## src/rtl/seq_detect_ctrl_if.sv

```systemverilog
// -----------------------------------------------------------------------------
// seq_detect_ctrl_if
//
// Configuration channel of the serial pattern detector.
//
// Handshake: a configuration transfer happens on every rising clock edge where
// cfg_valid and cfg_ready are both high. The master holds cfg_pattern, cfg_len
// and cfg_overlap stable while cfg_valid is high. cfg_valid seen while
// cfg_ready is low is ignored (no transfer, no error). cfg_err is a one-cycle
// pulse, in the cycle after a transfer whose cfg_len was outside 1..MAXLEN.
//
// Signals:
//   cfg_valid    master -> slave  configuration request
//   cfg_ready    slave  -> master slave can accept a configuration
//   cfg_pattern  master -> slave  pattern, bit[cfg_len-1] is the first bit seen
//   cfg_len      master -> slave  pattern length, legal 1..MAXLEN
//   cfg_overlap  master -> slave  1 = overlapping matches allowed
//   cfg_err      slave  -> master illegal-length rejection pulse
// -----------------------------------------------------------------------------
interface seq_detect_ctrl_if #(
    parameter int MAXLEN = 8,
    parameter int LENW   = $clog2(MAXLEN + 1)
);
    logic              cfg_valid;
    logic              cfg_ready;
    logic [MAXLEN-1:0] cfg_pattern;
    logic [LENW-1:0]   cfg_len;
    logic              cfg_overlap;
    logic              cfg_err;

    modport master (
        output cfg_valid,
        output cfg_pattern,
        output cfg_len,
        output cfg_overlap,
        input  cfg_ready,
        input  cfg_err
    );

    modport slave (
        input  cfg_valid,
        input  cfg_pattern,
        input  cfg_len,
        input  cfg_overlap,
        output cfg_ready,
        output cfg_err
    );
endinterface

```

## src/rtl/seq_detect_ctrl.sv

```systemverilog
// -----------------------------------------------------------------------------
// seq_detect_ctrl
//
// Run-time programmable serial pattern detector. A host loads a pattern,
// its length and an overlap mode through the cfg interface, then arms the
// block. While armed, every w_valid cycle shifts w into a history register;
// when the newest cfg_len bits equal the pattern, z pulses one cycle later
// and a saturating match counter increments.
//
// Ports:
//   clk          rising-edge clock
//   reset        asynchronous active-low reset
//   cfg          configuration channel (slave side, see seq_detect_ctrl_if)
//   arm          start detection (honoured only in CONFIGURED)
//   disarm       stop detection (honoured only in ARMED, wins over w_valid/arm)
//   w, w_valid   serial data bit and its qualifier
//   z            registered one-cycle match pulse
//   match_count  matches since last arm, saturating at all ones
//   armed        high while in ARMED
//   dbg_state    current FSM state encoding (IDLE=0, CONFIGURED=1, ARMED=2)
// -----------------------------------------------------------------------------
module seq_detect_ctrl #(
    parameter int MAXLEN = 8,
    parameter int CNTW   = 8,
    parameter int LENW   = $clog2(MAXLEN + 1)
) (
    input  logic                  clk,
    input  logic                  reset,
    seq_detect_ctrl_if.slave      cfg,
    input  logic                  arm,
    input  logic                  disarm,
    input  logic                  w,
    input  logic                  w_valid,
    output logic                  z,
    output logic [CNTW-1:0]       match_count,
    output logic                  armed,
    output logic [1:0]            dbg_state
);

    typedef enum logic [1:0] {
        S_IDLE       = 2'd0,
        S_CONFIGURED = 2'd1,
        S_ARMED      = 2'd2
    } state_e;

    localparam logic [LENW-1:0] MAXLEN_L = LENW'(MAXLEN);

    // ------------------------------------------------------------------
    // State and datapath registers
    // ------------------------------------------------------------------
    state_e            state_q,   state_d;
    logic [MAXLEN-1:0] pattern_q, pattern_d;
    logic [LENW-1:0]   len_q,     len_d;
    logic              overlap_q, overlap_d;
    logic [MAXLEN-1:0] hist_q,    hist_d;
    logic [LENW-1:0]   fill_q,    fill_d;
    logic [CNTW-1:0]   count_q,   count_d;
    logic              z_q,       z_d;
    logic              err_q,     err_d;

    // ------------------------------------------------------------------
    // Helper combinational signals
    // ------------------------------------------------------------------
    logic              cfg_fire;
    logic              len_legal;
    logic [MAXLEN-1:0] hist_shift;
    logic [LENW-1:0]   fill_inc;
    logic [MAXLEN-1:0] len_mask;
    logic              hit;

    // Configuration is only accepted outside ARMED, so the pattern cannot
    // change underneath an active detection.
    assign cfg_fire  = cfg.cfg_valid && (state_q != S_ARMED);
    assign len_legal = (cfg.cfg_len != '0) && (cfg.cfg_len <= MAXLEN_L);

    // Newest sample enters at bit0; the oldest falls off the top.
    assign hist_shift = {hist_q[MAXLEN-2:0], w};
    assign fill_inc   = (fill_q == MAXLEN_L) ? fill_q : fill_q + LENW'(1);

    // Mask selecting the low len_q bits of the history. Built bitwise so a
    // full-length pattern (len_q == MAXLEN) needs no wider intermediate.
    always_comb begin
        len_mask = '0;
        for (int i = 0; i < MAXLEN; i++) begin
            len_mask[i] = (LENW'(i) < len_q);
        end
    end

    // Hit is judged on the post-shift history and post-increment fill, so
    // the sample arriving this cycle takes part in the comparison.
    assign hit = (fill_inc >= len_q) &&
                 (((hist_shift ^ pattern_q) & len_mask) == '0);

    // ------------------------------------------------------------------
    // Next-state / datapath logic
    // ------------------------------------------------------------------
    always_comb begin
        state_d   = state_q;
        pattern_d = pattern_q;
        len_d     = len_q;
        overlap_d = overlap_q;
        hist_d    = hist_q;
        fill_d    = fill_q;
        count_d   = count_q;
        z_d       = 1'b0;
        err_d     = 1'b0;

        unique case (state_q)
            S_IDLE: begin
                if (cfg_fire) begin
                    if (len_legal) begin
                        pattern_d = cfg.cfg_pattern;
                        len_d     = cfg.cfg_len;
                        overlap_d = cfg.cfg_overlap;
                        state_d   = S_CONFIGURED;
                    end else begin
                        err_d = 1'b1;
                    end
                end
            end

            S_CONFIGURED: begin
                if (cfg_fire) begin
                    if (len_legal) begin
                        pattern_d = cfg.cfg_pattern;
                        len_d     = cfg.cfg_len;
                        overlap_d = cfg.cfg_overlap;
                    end else begin
                        err_d = 1'b1;
                    end
                end
                // A config loaded on this same edge is what ARMED will use,
                // since detection only ever reads the latched registers.
                if (arm) begin
                    state_d = S_ARMED;
                    hist_d  = '0;
                    fill_d  = '0;
                    count_d = '0;
                end
            end

            S_ARMED: begin
                if (disarm) begin
                    // Sample in this cycle is dropped; counter is left for
                    // the host to read until the next arm.
                    state_d = S_CONFIGURED;
                end else if (w_valid) begin
                    hist_d = hist_shift;
                    fill_d = fill_inc;
                    if (hit) begin
                        z_d     = 1'b1;
                        count_d = (count_q == '1) ? count_q
                                                  : count_q + CNTW'(1);
                        // Non-overlap: demand a full fresh pattern next time.
                        if (!overlap_q) begin
                            fill_d = '0;
                        end
                    end
                end
            end

            default: begin
                state_d = S_IDLE;
            end
        endcase
    end

    // ------------------------------------------------------------------
    // Registers
    // ------------------------------------------------------------------
    always_ff @(posedge clk or negedge reset) begin
        if (!reset) begin
            state_q   <= S_IDLE;
            pattern_q <= '0;
            len_q     <= '0;
            overlap_q <= 1'b0;
            hist_q    <= '0;
            fill_q    <= '0;
            count_q   <= '0;
            z_q       <= 1'b0;
            err_q     <= 1'b0;
        end else begin
            state_q   <= state_d;
            pattern_q <= pattern_d;
            len_q     <= len_d;
            overlap_q <= overlap_d;
            hist_q    <= hist_d;
            fill_q    <= fill_d;
            count_q   <= count_d;
            z_q       <= z_d;
            err_q     <= err_d;
        end
    end

    // ------------------------------------------------------------------
    // Outputs
    // ------------------------------------------------------------------
    assign cfg.cfg_ready = (state_q != S_ARMED);
    assign cfg.cfg_err   = err_q;
    assign z             = z_q;
    assign match_count   = count_q;
    assign armed         = (state_q == S_ARMED);
    assign dbg_state     = state_q;

endmodule

```

## src/flat_wrapper.sv

```systemverilog
// flat-port wrapper written by rule: the top's interface ports become plain ports
module seq_detect_ctrl_flat 
#(
    parameter int MAXLEN = 8,
    parameter int CNTW   = 8,
    parameter int LENW   = $clog2(MAXLEN + 1)
)
  (clk, reset, arm, disarm, w, w_valid, z, match_count, armed, dbg_state, cfg_cfg_valid, cfg_cfg_pattern, cfg_cfg_len, cfg_cfg_overlap, cfg_cfg_ready, cfg_cfg_err);
  seq_detect_ctrl_if #(.MAXLEN(MAXLEN), .LENW(LENW)) cfg_i ();
  input  logic clk;
  input  logic reset;
  input  logic arm;
  input  logic disarm;
  input  logic w;
  input  logic w_valid;
  output logic z;
  output logic [CNTW-1:0] match_count;
  output logic armed;
  output logic [1:0] dbg_state;
  input wire logic [$bits(cfg_i.cfg_valid)-1:0] cfg_cfg_valid;
  input wire logic [$bits(cfg_i.cfg_pattern)-1:0] cfg_cfg_pattern;
  input wire logic [$bits(cfg_i.cfg_len)-1:0] cfg_cfg_len;
  input wire logic [$bits(cfg_i.cfg_overlap)-1:0] cfg_cfg_overlap;
  output wire logic [$bits(cfg_i.cfg_ready)-1:0] cfg_cfg_ready;
  output wire logic [$bits(cfg_i.cfg_err)-1:0] cfg_cfg_err;
  assign cfg_i.cfg_valid = cfg_cfg_valid;
  assign cfg_i.cfg_pattern = cfg_cfg_pattern;
  assign cfg_i.cfg_len = cfg_cfg_len;
  assign cfg_i.cfg_overlap = cfg_cfg_overlap;
  assign cfg_cfg_ready = cfg_i.cfg_ready;
  assign cfg_cfg_err = cfg_i.cfg_err;
  seq_detect_ctrl #(.MAXLEN(MAXLEN), .CNTW(CNTW), .LENW(LENW)) u_core (.clk(clk), .reset(reset), .cfg(cfg_i), .arm(arm), .disarm(disarm), .w(w), .w_valid(w_valid), .z(z), .match_count(match_count), .armed(armed), .dbg_state(dbg_state));
endmodule
```

## config.mk

```make
export PLATFORM = ihp-sg13g2
export DESIGN_NAME = seq_detect_ctrl_flat
export DESIGN_NICKNAME = d
export VERILOG_FILES = /design/src/rtl/seq_detect_ctrl_if.sv /design/src/rtl/seq_detect_ctrl.sv /design/src/flat_wrapper.sv
export SDC_FILE = /design/constraint.sdc
export NUM_CORES = 1
export LEC_CHECK = 0
export BUFFER_PORTS_ARGS = -buffer_cell sg13g2_buf_4
export CAP_MARGIN = 20
export CELL_PAD_IN_SITES_DETAIL_PLACEMENT = 1
export CELL_PAD_IN_SITES_GLOBAL_PLACEMENT = 1
export CORE_UTILIZATION = 40
export DETAILED_ROUTE_END_ITERATION = 10
export PLACE_DENSITY = 0.73
export SYNTH_ARGS = -nofsm -noshare
export SYNTH_HDL_FRONTEND = slang
export SYNTH_SLANG_ARGS = --single-unit
```

## constraint.sdc

```tcl
create_clock -name clk -period 1.1 [get_ports clk]
set_input_delay 0.055 -clock clk [delete_from_list [all_inputs] [get_ports clk]]
set_output_delay 0.055 -clock clk [all_outputs]
set_load 0.02 [all_outputs]
```

==> run summary, run 1 <==
Outcome: complete, but fails checks
Failing checks: negative setup slack
Fin. max-slew vios: 0
Final Skew: 5.11 ps
Layout cell share with drive strength beyond 1: 0.246
IO buf count: 33
Core area: 8400 um2
Most used DFF post-synth: dfrbpq_1
Max-fanout violation count: 0
Fin crit share: 1.25
Die ar.: 16400 um2
Antenna cells: 0
Max_cap viols: 0
Register area: 1790 um2
Worst Path Arrival: 1470 ps
Drt pass-1 iters: 4
Clock Power Share: 0.138
Post-DP HPWL: 6.11 mm
Final wirelength: 8.25 mm
Synth unique cells: 31
Sink Count: 36
Least-Margin Pin Slew: 231 ps
Worst-Skew Late Latency: 230 ps
CTS tree: done
VDD IR-drop max: 0.00924 V
HP Class: input port to flip-flop
P_leak: 215 nW
Leading post-synthesis cells by cell area: dfrbpq_1, o21ai_1, mux2_1, a21oi_1, nor2_1
Row cnt: 24
Critical Setup Path Class: flip-flop to flip-flop
Area of the multi-input gates: 1570 um2
Post-route insts no fill: 345
Tmin final: 1380 ps
Total gr overflow: 0
Synth top area share: 0.509
#FFs+latches synth: 36
Pwr dens: 975 nW/um2
Largest net degree at the start of global routing: 9
Int Pwr: 3.43 mW
Setup crit end kind: flip-flop
Syn nets: 227
First-pass GRT wire length: 12.5 mm
Vias: 1864
Ys Warns: 1
I/O pin count: 34
Clock buffer count from CTS: 9
Most numerous cell in the Yosys netlist: dfrbpq_1
Sw frac: 0.281
Register area share after synthesis: 0.509
Post-DRT Antenna Nets: 0
Filler cell count: 573
Crit path required time: 1190 ps
Setup ws final: -276 ps
Max Clock Freq: 0.727 GHz
Sequential Power Share: 0.522
Synth Area per Inst: 16.7 um2
Hold Fails Final Rpt: 0
Clock root buffer: buf_4
RSZ-0062 raised after global routing: true
Nets: 360
DIE WIDTH: 128 um
Tap cell count: 0
Syn Inst Count: 207
Global placer's final weighted congestion: 0.486
Post-Syn Area: 3460 um2
Placed cell count: 302
Slew margin rel.: 0.908
Post-synth top cells: dfrbpq_1, o21ai_1, a21oi_1
Initial Utilization: 0.412
WL/cell: 23.9 um
Iter 0 DRT Violations: 124
Yosys top cell by area: dfrbpq_1
CTS Buffer Depth: 2
Startpoint Class: flip-flop
Clock transition at path regs: 40 ps
Initial antenna violation count: 0
Die Y: 128 um
H-tree depth: 3
Switching pwr: 1.34 mW
Gr usage total: 0.0711
Remaining DRCs: 0
Layout area overhead: 41.5%
Critical path fanouts, max: 2
Setup-failing EPs final: 15
Via density: 5.40
Hold_ws: 15.9 ps
Vias in the first global route: 1958
Combinational power share: 0.340
==> worst paths after layout <==
check | from | to | slack, ps | depth (start not counted)
worst max-delay path | u_core.hist_q[5]$_DFFE_PN0P_ | u_core.hist_q[5]$_DFFE_PN0P_ | -280 | 15
worst min-delay path | cfg_cfg_valid | u_core.cfg.cfg_err$_DFF_PN0_ | 20 | 3
worst max register to register | u_core.hist_q[5]$_DFFE_PN0P_ | u_core.hist_q[5]$_DFFE_PN0P_ | -280 | 15
worst min register to register | u_core.match_count[7]$_DFFE_PN0P_ | u_core.match_count[7]$_DFFE_PN0P_ | 340 | 2
max in group asynchronous | reset | u_core.pattern_q[6]$_DFFE_PN0P_ | 770 | 2
min in group asynchronous | reset | u_core.fill_q[2]$_DFFE_PN0P_ | 180 | 2
==> critical path, stage by stage, from the launching register on <==
cell      delay [ps]
dfrbpq_1         190
buf_1             70
buf_1             70
buf_1             70
buf_1             60
buf_1             60
buf_1             70
buf_1             70
buf_1             70
buf_1             70
buf_1             60
buf_1             70
buf_1             70
buf_2             80
nand3_1           90
o21ai_1           70
==> layout make-up <==
| type | count | area share |
|---|---|---|
| timing repair buffer | 128 | 0.257 |
| clock inverter | 4 | 0.00444 |
| clock buffer | 12 | 0.0311 |
| sequential | 36 | 0.365 |
| multi-input combinational | 146 | 0.321 |
| inverter | 19 | 0.0215 |
==> cells in the final DEF (no fill, tap or decap), types with 2 or more instances in the layout <==
cell type      netlist  routed
a21o_1               4       3
a21oi_1             20      15
a21oi_2              0       5
a22oi_1              4       4
and2_1               3       3
buf_1                2      83
buf_2                1       7
buf_4                1      43
dfrbpq_1            36      22
dfrbpq_2             0      14
dlygate4sd3_1        0       6
inv_1               19      22
mux2_1              12      12
nand2_1             14      11
nand2_2              0       3
nand2b_1             8       8
nand3_1             12      12
nand4_1              2       2
nor2_1              16      13
nor2_2               3       6
nor2b_1              3       3
nor4_2               1       2
o21ai_1             25      25
xnor2_1              8       8
xor2_1               2       2
==> per-stage QoR <==
stage               utilization  setup TNS (ps)  power [mW]  cell area, um2  setup WS, ps
finish                    0.583           -3190        4.77            4900          -276
global route              0.583           -4880        5.07            4900          -384
CTS                       0.551           -1840        4.65            4630          -165
detailed placement        0.522           -2010        3.92            4390          -209
global placement          0.522           -1760        3.86            4390          -156
floorplan                     -           -1100        3.27            3470          -139
==> flip-flops by register name, summed over array words and instances (netlist names) <==
name and count:
u_core.overlap_q 1, u_core.pattern_q 8, u_core.len_q 4, u_core.hist_q 7, u_core.z 1, u_core.dbg_state 2
u_core.fill_q 4, u_core.cfg.cfg_err 1, u_core.match_count 8
==> power groups by stage <==
| stage | clock network (mW) | registers (mW) | logic, mW |
|---|---|---|---|
| after CTS | 0.673 | 2.48 | 1.50 |
| after detailed placement | 0 | 2.49 | 1.43 |
| after global placement | 0 | 2.48 | 1.38 |
| after floorplan | 0 | 2.50 | 0.768 |
| final | 0.660 | 2.49 | 1.62 |
| after global routing | 0.727 | 2.53 | 1.82 |
==> logic make-up after synthesis <==
| family | after synthesis | share of synthesized area |
|---|---|---|
| flip-flops | 36 | 0.509 |
| AND/OR/NAND/NOR | 70 | 0.182 |
| AO/OA/AOI/OAI | 54 | 0.149 |
| XOR/XNOR | 10 | 0.0419 |
| buffers and inverters | 25 | 0.0545 |
| multiplexers | 12 | 0.0629 |
==> per-layer routing <==
metal,wire length (um),global-route usage,vias to the layer above
Metal1,-,-,1008
Metal2,4950,0.194,822
Metal3,3170,0.101,34
Metal4,132,0,0
Metal5,0,0,-
==> repair_timing <==
item                                   4_1_cts  5_1_grt
setup buffers                                6       16
hold buffers                                 0        6
pin swaps                                   14       15
setup endpoints to repair                   13       13
gates resized for setup                      9       18
endpoints found under the hold margin        0        6
Note: power is estimated with default switching activity, not from simulation.
==> run 2, diff against run 1 <==
--- a/config.mk
+++ b/config.mk
@@ -10,8 +10,11 @@
 export CELL_PAD_IN_SITES_DETAIL_PLACEMENT = 1
 export CELL_PAD_IN_SITES_GLOBAL_PLACEMENT = 1
 export CORE_UTILIZATION = 40
+export CTS_CLUSTER_SIZE = 6
 export DETAILED_ROUTE_END_ITERATION = 10
 export PLACE_DENSITY = 0.73
+export SKIP_CTS_REPAIR_TIMING = 1
+export SLEW_MARGIN = 20
 export SYNTH_ARGS = -nofsm -noshare
 export SYNTH_HDL_FRONTEND = slang
 export SYNTH_SLANG_ARGS = --single-unit
==> run 2 against run 1 <==
  * The flow still finishes with violations (negative setup slack)
  * Via count decreased by 3.4%
  * Non-clock buffer count decreased by 17
  * Clock power is essentially flat
  * First-iteration DRC count down 4.0%
  * Largest power group unchanged
  * Highest routed layer unchanged
==> run summary, run 2 (same netlist as run 1, synthesis figures left out) <==
RSZ-0062 raised after global routing: true (unchanged)
HP Class: input port to flip-flop (unchanged)
Clock root buffer: buf_4 (unchanged)
Fin crit share: 1.17 (was 1.25)
Remaining DRCs: 0 (unchanged)
Gr usage total: 0.0700 (was 0.0711)
Outcome: complete, but fails checks (unchanged)
Least-Margin Pin Slew: 229 ps (was 231 ps)
Commonest non-fill, non-tap cell in the layout: buf_1 (unchanged)
Setup TNS after final layout: -1960 ps (was -3190 ps)
Max Clock Freq: 0.780 GHz (was 0.727 GHz)
Startpoint Class: flip-flop (unchanged)
Setup crit end kind: flip-flop (unchanged)
I/O pin count: 34 (unchanged)
Nets: 343 (was 360)
DIE WIDTH: 128 um (unchanged)
Clock transition at path regs: 40 ps (about the same)
Critical path fanouts, max: 7 (was 2)
P_leak: 225 nW (was 215 nW)
Iter 0 DRT Violations: 119 (was 124)
Final Skew: 4.95 ps (was 5.11 ps)
Reg-to-reg setup timing slack: -180 ps (was -280 ps)
Hold Fails Final Rpt: 0 (unchanged)
Initial Utilization: 0.412 (unchanged)
Post-DRT Antenna Nets: 0 (unchanged)
Die Y: 128 um (unchanged)
Via density: 5.49 (was 5.40)
Sink Count: 36 (unchanged)
Crit path required time: 1210 ps (was 1190 ps)
Most frequent cells in the layout: buf_1, buf_4, o21ai_1 (unchanged)
Layout area overhead: 36.6% (was 41.5%)
Tap cell count: 0 (unchanged)
VDD IR-drop max: 0.00984 V (was 0.00924 V)
Total gr overflow: 0 (unchanged)
Final wirelength: 7.80 mm (was 8.25 mm)
Max_cap viols: 0 (unchanged)
H-tree depth: 3 (unchanged)
Die ar.: 16400 um2 (unchanged)
Failing checks: negative setup slack (unchanged)
Fin. max-slew vios: 0 (unchanged)
WL/cell: 23.8 um (was 23.9 um)
Layout cell share with drive strength beyond 1: 0.220 (was 0.246)
FF-to-FF path depth: 9 (was 15)
Vias in the first global route: 1936 (was 1958)
Overall power: 4.63 mW (was 4.77 mW)
Max-fanout violation count: 0 (unchanged)
Antenna cells: 0 (unchanged)
Worst Path Arrival: 1390 ps (was 1470 ps)
Worst-Skew Late Latency: 230 ps (about the same)
Core area: 8400 um2 (unchanged)
Clock buffer count from CTS: 9 (unchanged)
Critical Setup Path Class: flip-flop to flip-flop (unchanged)
First-pass GRT wire length: 12.3 mm (was 12.5 mm)
Vias: 1800 (was 1864)
Drt pass-1 iters: 4 (unchanged)
Post-DP HPWL: 6.11 mm (unchanged)
IO buf count: 33 (unchanged)
Post-route insts no fill: 328 (was 345)
Row cnt: 24 (unchanged)
Setup-failing EPs final: 13 (was 15)
CTS Buffer Depth: 2 (unchanged)
CTS tree: done (unchanged)
Design Area, Final: 4730 um2 (was 4900 um2)
Pwr dens: 979 nW/um2 (was 975 nW/um2)
Initial antenna violation count: 0 (unchanged)
Worst hold path depth: 3 (unchanged)
Tmin final: 1280 ps (was 1380 ps)
Largest net degree at the start of global routing: 9 (unchanged)
Global placer's final weighted congestion: 0.486 (unchanged)
Setup ws final: -182 ps (was -276 ps)
Placed cell count: 302 (unchanged)
Slew margin rel.: 0.909 (was 0.908)
DP Area: 4390 um2 (unchanged)
-- run 2: routing by layer --
metal   GRT usage  routed length, um  vias up
Metal2      0.190               4640      801
Metal3      0.101               3030       26
Metal1          -                  -      973
Metal4          0                126        0
Metal5          0                  0        -
-- run 2: stage by stage --
stage / utilization / worst slack (ps) / hold WS [ps]
after floorplan: - / -139 / 152
after global placement: 0.522 / -156 / 244
after detailed placement: 0.522 / -209 / 241
after CTS: 0.543 / -220 / 5.35
after global routing: 0.563 / -316 / 0.977
final: 0.563 / -182 / 17.1
-- run 2: worst paths after layout --
| path | start | endpoint |
|---|---|---|
| worst max-delay path | u_core.pattern_q[6]$_DFFE_PN0P_ | u_core.match_count[5]$_DFFE_PN0P_ |
| worst min-delay path | cfg_cfg_valid | u_core.cfg.cfg_err$_DFF_PN0_ |
| worst max register to register | u_core.pattern_q[6]$_DFFE_PN0P_ | u_core.match_count[5]$_DFFE_PN0P_ |
| worst min register to register | u_core.overlap_q$_DFFE_PN0P_ | u_core.overlap_q$_DFFE_PN0P_ |
| max in group asynchronous | reset | u_core.pattern_q[6]$_DFFE_PN0P_ |
| min in group asynchronous | reset | u_core.fill_q[2]$_DFFE_PN0P_ |
-- run 2: final cells by class --
class / instances / area (um2)
Clock buffer: 12 / 152
Clock inverter: 4 / 21.8
Fill cell: 578 / 3680
Inverter: 19 / 103
Multi-Input combinational cell: 146 / 1530
Sequential cell: 36 / 1790
Timing Repair Buffer: 111 / 1130
-- run 2: power breakdown --
| part | switching, mW | internal [mW] | total, mW |
|---|---|---|---|
| registers | 0.198 | 2.29 | 2.49 |
| logic | 0.750 | 0.733 | 1.48 |
| clock network | 0.318 | 0.341 | 0.659 |
-- run 2: critical path: stages (launching register included) --
cell and delay, ps:
dfrbpq_2 190, xnor2_1 120, nand2_1 90, o21ai_1 170, buf_1 120, buf_1 80
nand2_2 60, nor2_1 80, a21o_2 180, o21ai_1 80
==> run 3, diff against run 2 <==
--- a/config.mk
+++ b/config.mk
@@ -5,14 +5,16 @@
 export SDC_FILE = /design/constraint.sdc
 export NUM_CORES = 1
 export LEC_CHECK = 0
+export ABC_CLOCK_PERIOD_IN_PS = 1100
 export BUFFER_PORTS_ARGS = -buffer_cell sg13g2_buf_4
 export CAP_MARGIN = 20
 export CELL_PAD_IN_SITES_DETAIL_PLACEMENT = 1
 export CELL_PAD_IN_SITES_GLOBAL_PLACEMENT = 1
-export CORE_UTILIZATION = 40
+export CORE_UTILIZATION = 41
+export CTS_BUF_LIST = sg13g2_buf_8
 export CTS_CLUSTER_SIZE = 6
 export DETAILED_ROUTE_END_ITERATION = 10
-export PLACE_DENSITY = 0.73
+export PLACE_DENSITY = 0.75
 export SKIP_CTS_REPAIR_TIMING = 1
 export SLEW_MARGIN = 20
 export SYNTH_ARGS = -nofsm -noshare
==> constraint.sdc (replaced) <==
create_clock -name clk -period 1.1 [get_ports clk]
set_input_delay 0.22 -clock clk [delete_from_list [all_inputs] [get_ports clk]]
set_output_delay 0.22 -clock clk [all_outputs]
set_load 0.02 [all_outputs]
==> run 3 against run 2 <==
  * The run still ends with negative setup slack unresolved
  * Non-clock buffer count fell by 7
  * Utilization is 4.2 points higher
  * Total power grew 9.5%
  * First-iteration DRC count decreased by 44%
  * Hold slack better by 210 ps
  * Sequential power barely moved
  * Global-route usage decreased by 0.18 points
  * Critical path depth shrank 1
  * Sequential share of layout area is 0.51 points lower
  * Wire length fell by 4.3%
  * Count of clock-buffer cells in the layout fell by 3
  * Die area fell by 1.8%
  * Critical endpoint is now u_core.match_count[4]$_DFFE_PN0P_
  * Highest routed layer unchanged
==> run summary, run 3 (same netlist as run 1, synthesis figures left out) <==
Outcome: complete, but fails checks (unchanged)
Failing checks: negative setup slack (unchanged)
Area of the multi-input gates: 1580 um2 (was 1530 um2)
Core area: 7930 um2 (was 8400 um2)
Worst Path Arrival: 1320 ps (was 1390 ps)
Overall power: 5.07 mW (was 4.63 mW)
Layout area overhead: 38.6% (was 36.6%)
Critical path fanouts, max: 8 (was 7)
Remaining DRCs: 0 (unchanged)
Max Clock Freq: 0.783 GHz (was 0.780 GHz)
Post-DRT Antenna Nets: 0 (unchanged)
Hold Fails Final Rpt: 0 (unchanged)
First-pass GRT wire length: 12.0 mm (was 12.3 mm)
Vias: 1814 (was 1800)
CP max stage cell: dfrbpq_2 (unchanged)
FF-to-FF path depth: 8 (was 9)
Worst-Skew Late Latency: 170 ps (was 230 ps)
Setup ws final: -178 ps (was -182 ps)
Startpoint Class: flip-flop (unchanged)
RR Startpoint: u_core.len_q[1]$_DFFE_PN0P_ (was u_core.pattern_q[6]$_DFFE_PN0P_)
Post-DP HPWL: 5.77 mm (was 6.11 mm)
Sequential Power Share: 0.490 (was 0.537)
Commonest non-fill, non-tap cell in the layout: buf_1 (unchanged)
Die Y: 127 um (was 128 um)
Clock transition at path regs: 30 ps (was 40 ps)
Most frequent cells in the layout: buf_1, buf_4, inv_1 (was buf_1, buf_4, o21ai_1)
Max_cap viols: 0 (unchanged)
Layout cell share with drive strength beyond 1: 0.265 (was 0.220)
Crit path required time: 1140 ps (was 1210 ps)
Setup crit end kind: flip-flop (unchanged)
Setup-failing EPs final: 13 (unchanged)
Crit path cell chain: nor2_1 -> a21oi_2 -> nor4_2 -> nand2_2 -> nor3_2 -> buf_8 -> nand3_1 -> a22oi_1 (was xnor2_1 -> nand2_1 -> o21ai_1 -> buf_1 -> buf_1 -> nand2_2 -> nor2_1 -> a21o_2 -> o21ai_1)
IO buf count: 33 (unchanged)
RSZ-0062 raised after global routing: true (unchanged)
Vias in the first global route: 1976 (was 1936)
Fin crit share: 1.16 (was 1.17)
Register area: 1790 um2 (about the same)
Tmin final: 1280 ps (about the same)
VDD IR-drop max: 0.00884 V (was 0.00984 V)
Routed wire length on Metal4: 128 um (was 126 um)
Drt pass-1 iters: 4 (unchanged)
Crit-path leading delay family: simple AND/OR/NAND/NOR gates (was compound AO/OA/AOI/OAI gates)
Tap cell count: 0 (unchanged)
Least-Margin Pin Slew: 257 ps (was 229 ps)
WL/cell: 23.3 um (was 23.8 um)
Die ar.: 16100 um2 (was 16400 um2)
H-tree depth: 3 (unchanged)
Row cnt: 23 (was 24)
Final wirelength: 7.47 mm (was 7.80 mm)
HP Class: input port to flip-flop (unchanged)
Max-fanout violation count: 0 (unchanged)
Clock root buffer: buf_8 (was buf_4)
Pwr dens: 1060 nW/um2 (was 979 nW/um2)
Clock buffer count from CTS: 9 (unchanged)
Worst Path Buf+Inv: 1 (was 2)
Iter 0 DRT Violations: 67 (was 119)
Int Pwr: 3.70 mW (was 3.36 mW)
Fin. max-slew vios: 0 (unchanged)
Gr usage total: 0.0682 (was 0.0700)
Via density: 5.65 (was 5.49)
Max incr delay on CP: 220 ps (was 190 ps)
Clock Power Share: 0.198 (was 0.142)
I/O pin count: 34 (unchanged)
Top layer in use: Metal4 (unchanged)
Slew margin rel.: 0.898 (was 0.909)
DIE WIDTH: 127 um (was 128 um)
Dpl ws: -203 ps (was -209 ps)
Initial antenna violation count: 0 (unchanged)
Final Skew: 5.23 ps (was 4.95 ps)
Switching pwr: 1.37 mW (was 1.27 mW)
CTS tree: done (unchanged)
Critical Setup Path Class: flip-flop to flip-flop (unchanged)
Initial Utilization: 0.437 (was 0.412)
Metal3 WL post-DR: 3.16 mm (was 3.03 mm)
Hold_sp: w (was cfg_cfg_valid)
Worst hold path depth: 3 (unchanged)
P_leak: 195 nW (was 225 nW)
Sw frac: 0.270 (was 0.274)
WL Metal2: 4.18 mm (was 4.64 mm)
CTS Buffer Depth: 2 (unchanged)
Worst R2R End: u_core.match_count[4]$_DFFE_PN0P_ (was u_core.match_count[5]$_DFFE_PN0P_)
Worst hold endpoint: u_core.hist_q[0]$_DFFE_PN0P_ (was u_core.cfg.cfg_err$_DFF_PN0_)
Filler cell count: 548 (was 578)
Nets: 336 (was 343)
Antenna cells: 0 (unchanged)
Reg-to-reg setup timing slack: -180 ps (about the same)
Global placer's final weighted congestion: 0.494 (was 0.486)
Sink Count: 36 (unchanged)
Largest net degree at the start of global routing: 9 (unchanged)
Combinational power share: 0.312 (was 0.320)
Total gr overflow: 0 (unchanged)
run 3: metrics by stage:
stage	hold slack [ps]	instance area, um2	std cells	utilization	TNS [ps]
after floorplan	277	3470	207	-	-1100
final	229	4800	321	0.605	-1930
after global routing	217	4800	321	0.605	-3050
after CTS	220	4650	313	0.586	-2210
after detailed placement	330	4400	297	0.555	-2200
after global placement	317	4400	297	0.555	-1860
run 3: worst min-delay path: stages:
cell	delay (ps)
buf_4	60
inv_1	30
o21ai_1	50
run 3: final cells by class:
type | instances | area share
repair buffers | 104 | 0.224
clock inverters | 7 | 0.00794
inverters | 19 | 0.0216
flip-flops and latches | 36 | 0.373
multi-input cells | 146 | 0.330
clock buffers | 9 | 0.0443
run 3: worst max path at each step:
stage / to / slack [ps] / startpoint / depth (start not counted)
6_report: u_core.match_count[4]$_DFFE_PN0P_ / -180 / u_core.len_q[1]$_DFFE_PN0P_ / 8
5_1_grt: u_core.match_count[1]$_DFFE_PN0P_ / -270 / u_core.fill_q[1]$_DFFE_PN0P_ / 9
4_1_cts: u_core.match_count[5]$_DFFE_PN0P_ / -210 / u_core.fill_q[0]$_DFFE_PN0P_ / 9
3_5_place_dp: u_core.match_count[5]$_DFFE_PN0P_ / -200 / u_core.fill_q[0]$_DFFE_PN0P_ / 9
3_3_place_gp: u_core.match_count[2]$_DFFE_PN0P_ / -150 / u_core.fill_q[1]$_DFFE_PN0P_ / 8
2_1_floorplan: u_core.match_count[4]$_DFFE_PN0P_ / -140 / u_core.dbg_state[0]$_DFFE_PN0P_ / 7
run 3: metal layers:
metal,vias up,track usage
Metal1,958,-
Metal2,833,0.178
Metal3,23,0.103
Metal4,0,0.00118
Metal5,-,0
run 3: power by group through the flow:
stage                     combinational (mW)  clock [mW]  sequential (mW)
after floorplan                        0.769           0             2.50
after global routing                    1.75        1.08             2.52
after CTS                               1.46        1.03             2.47
after detailed placement                1.44           0             2.48
final                                   1.58        1.01             2.48
after global placement                  1.40           0             2.47
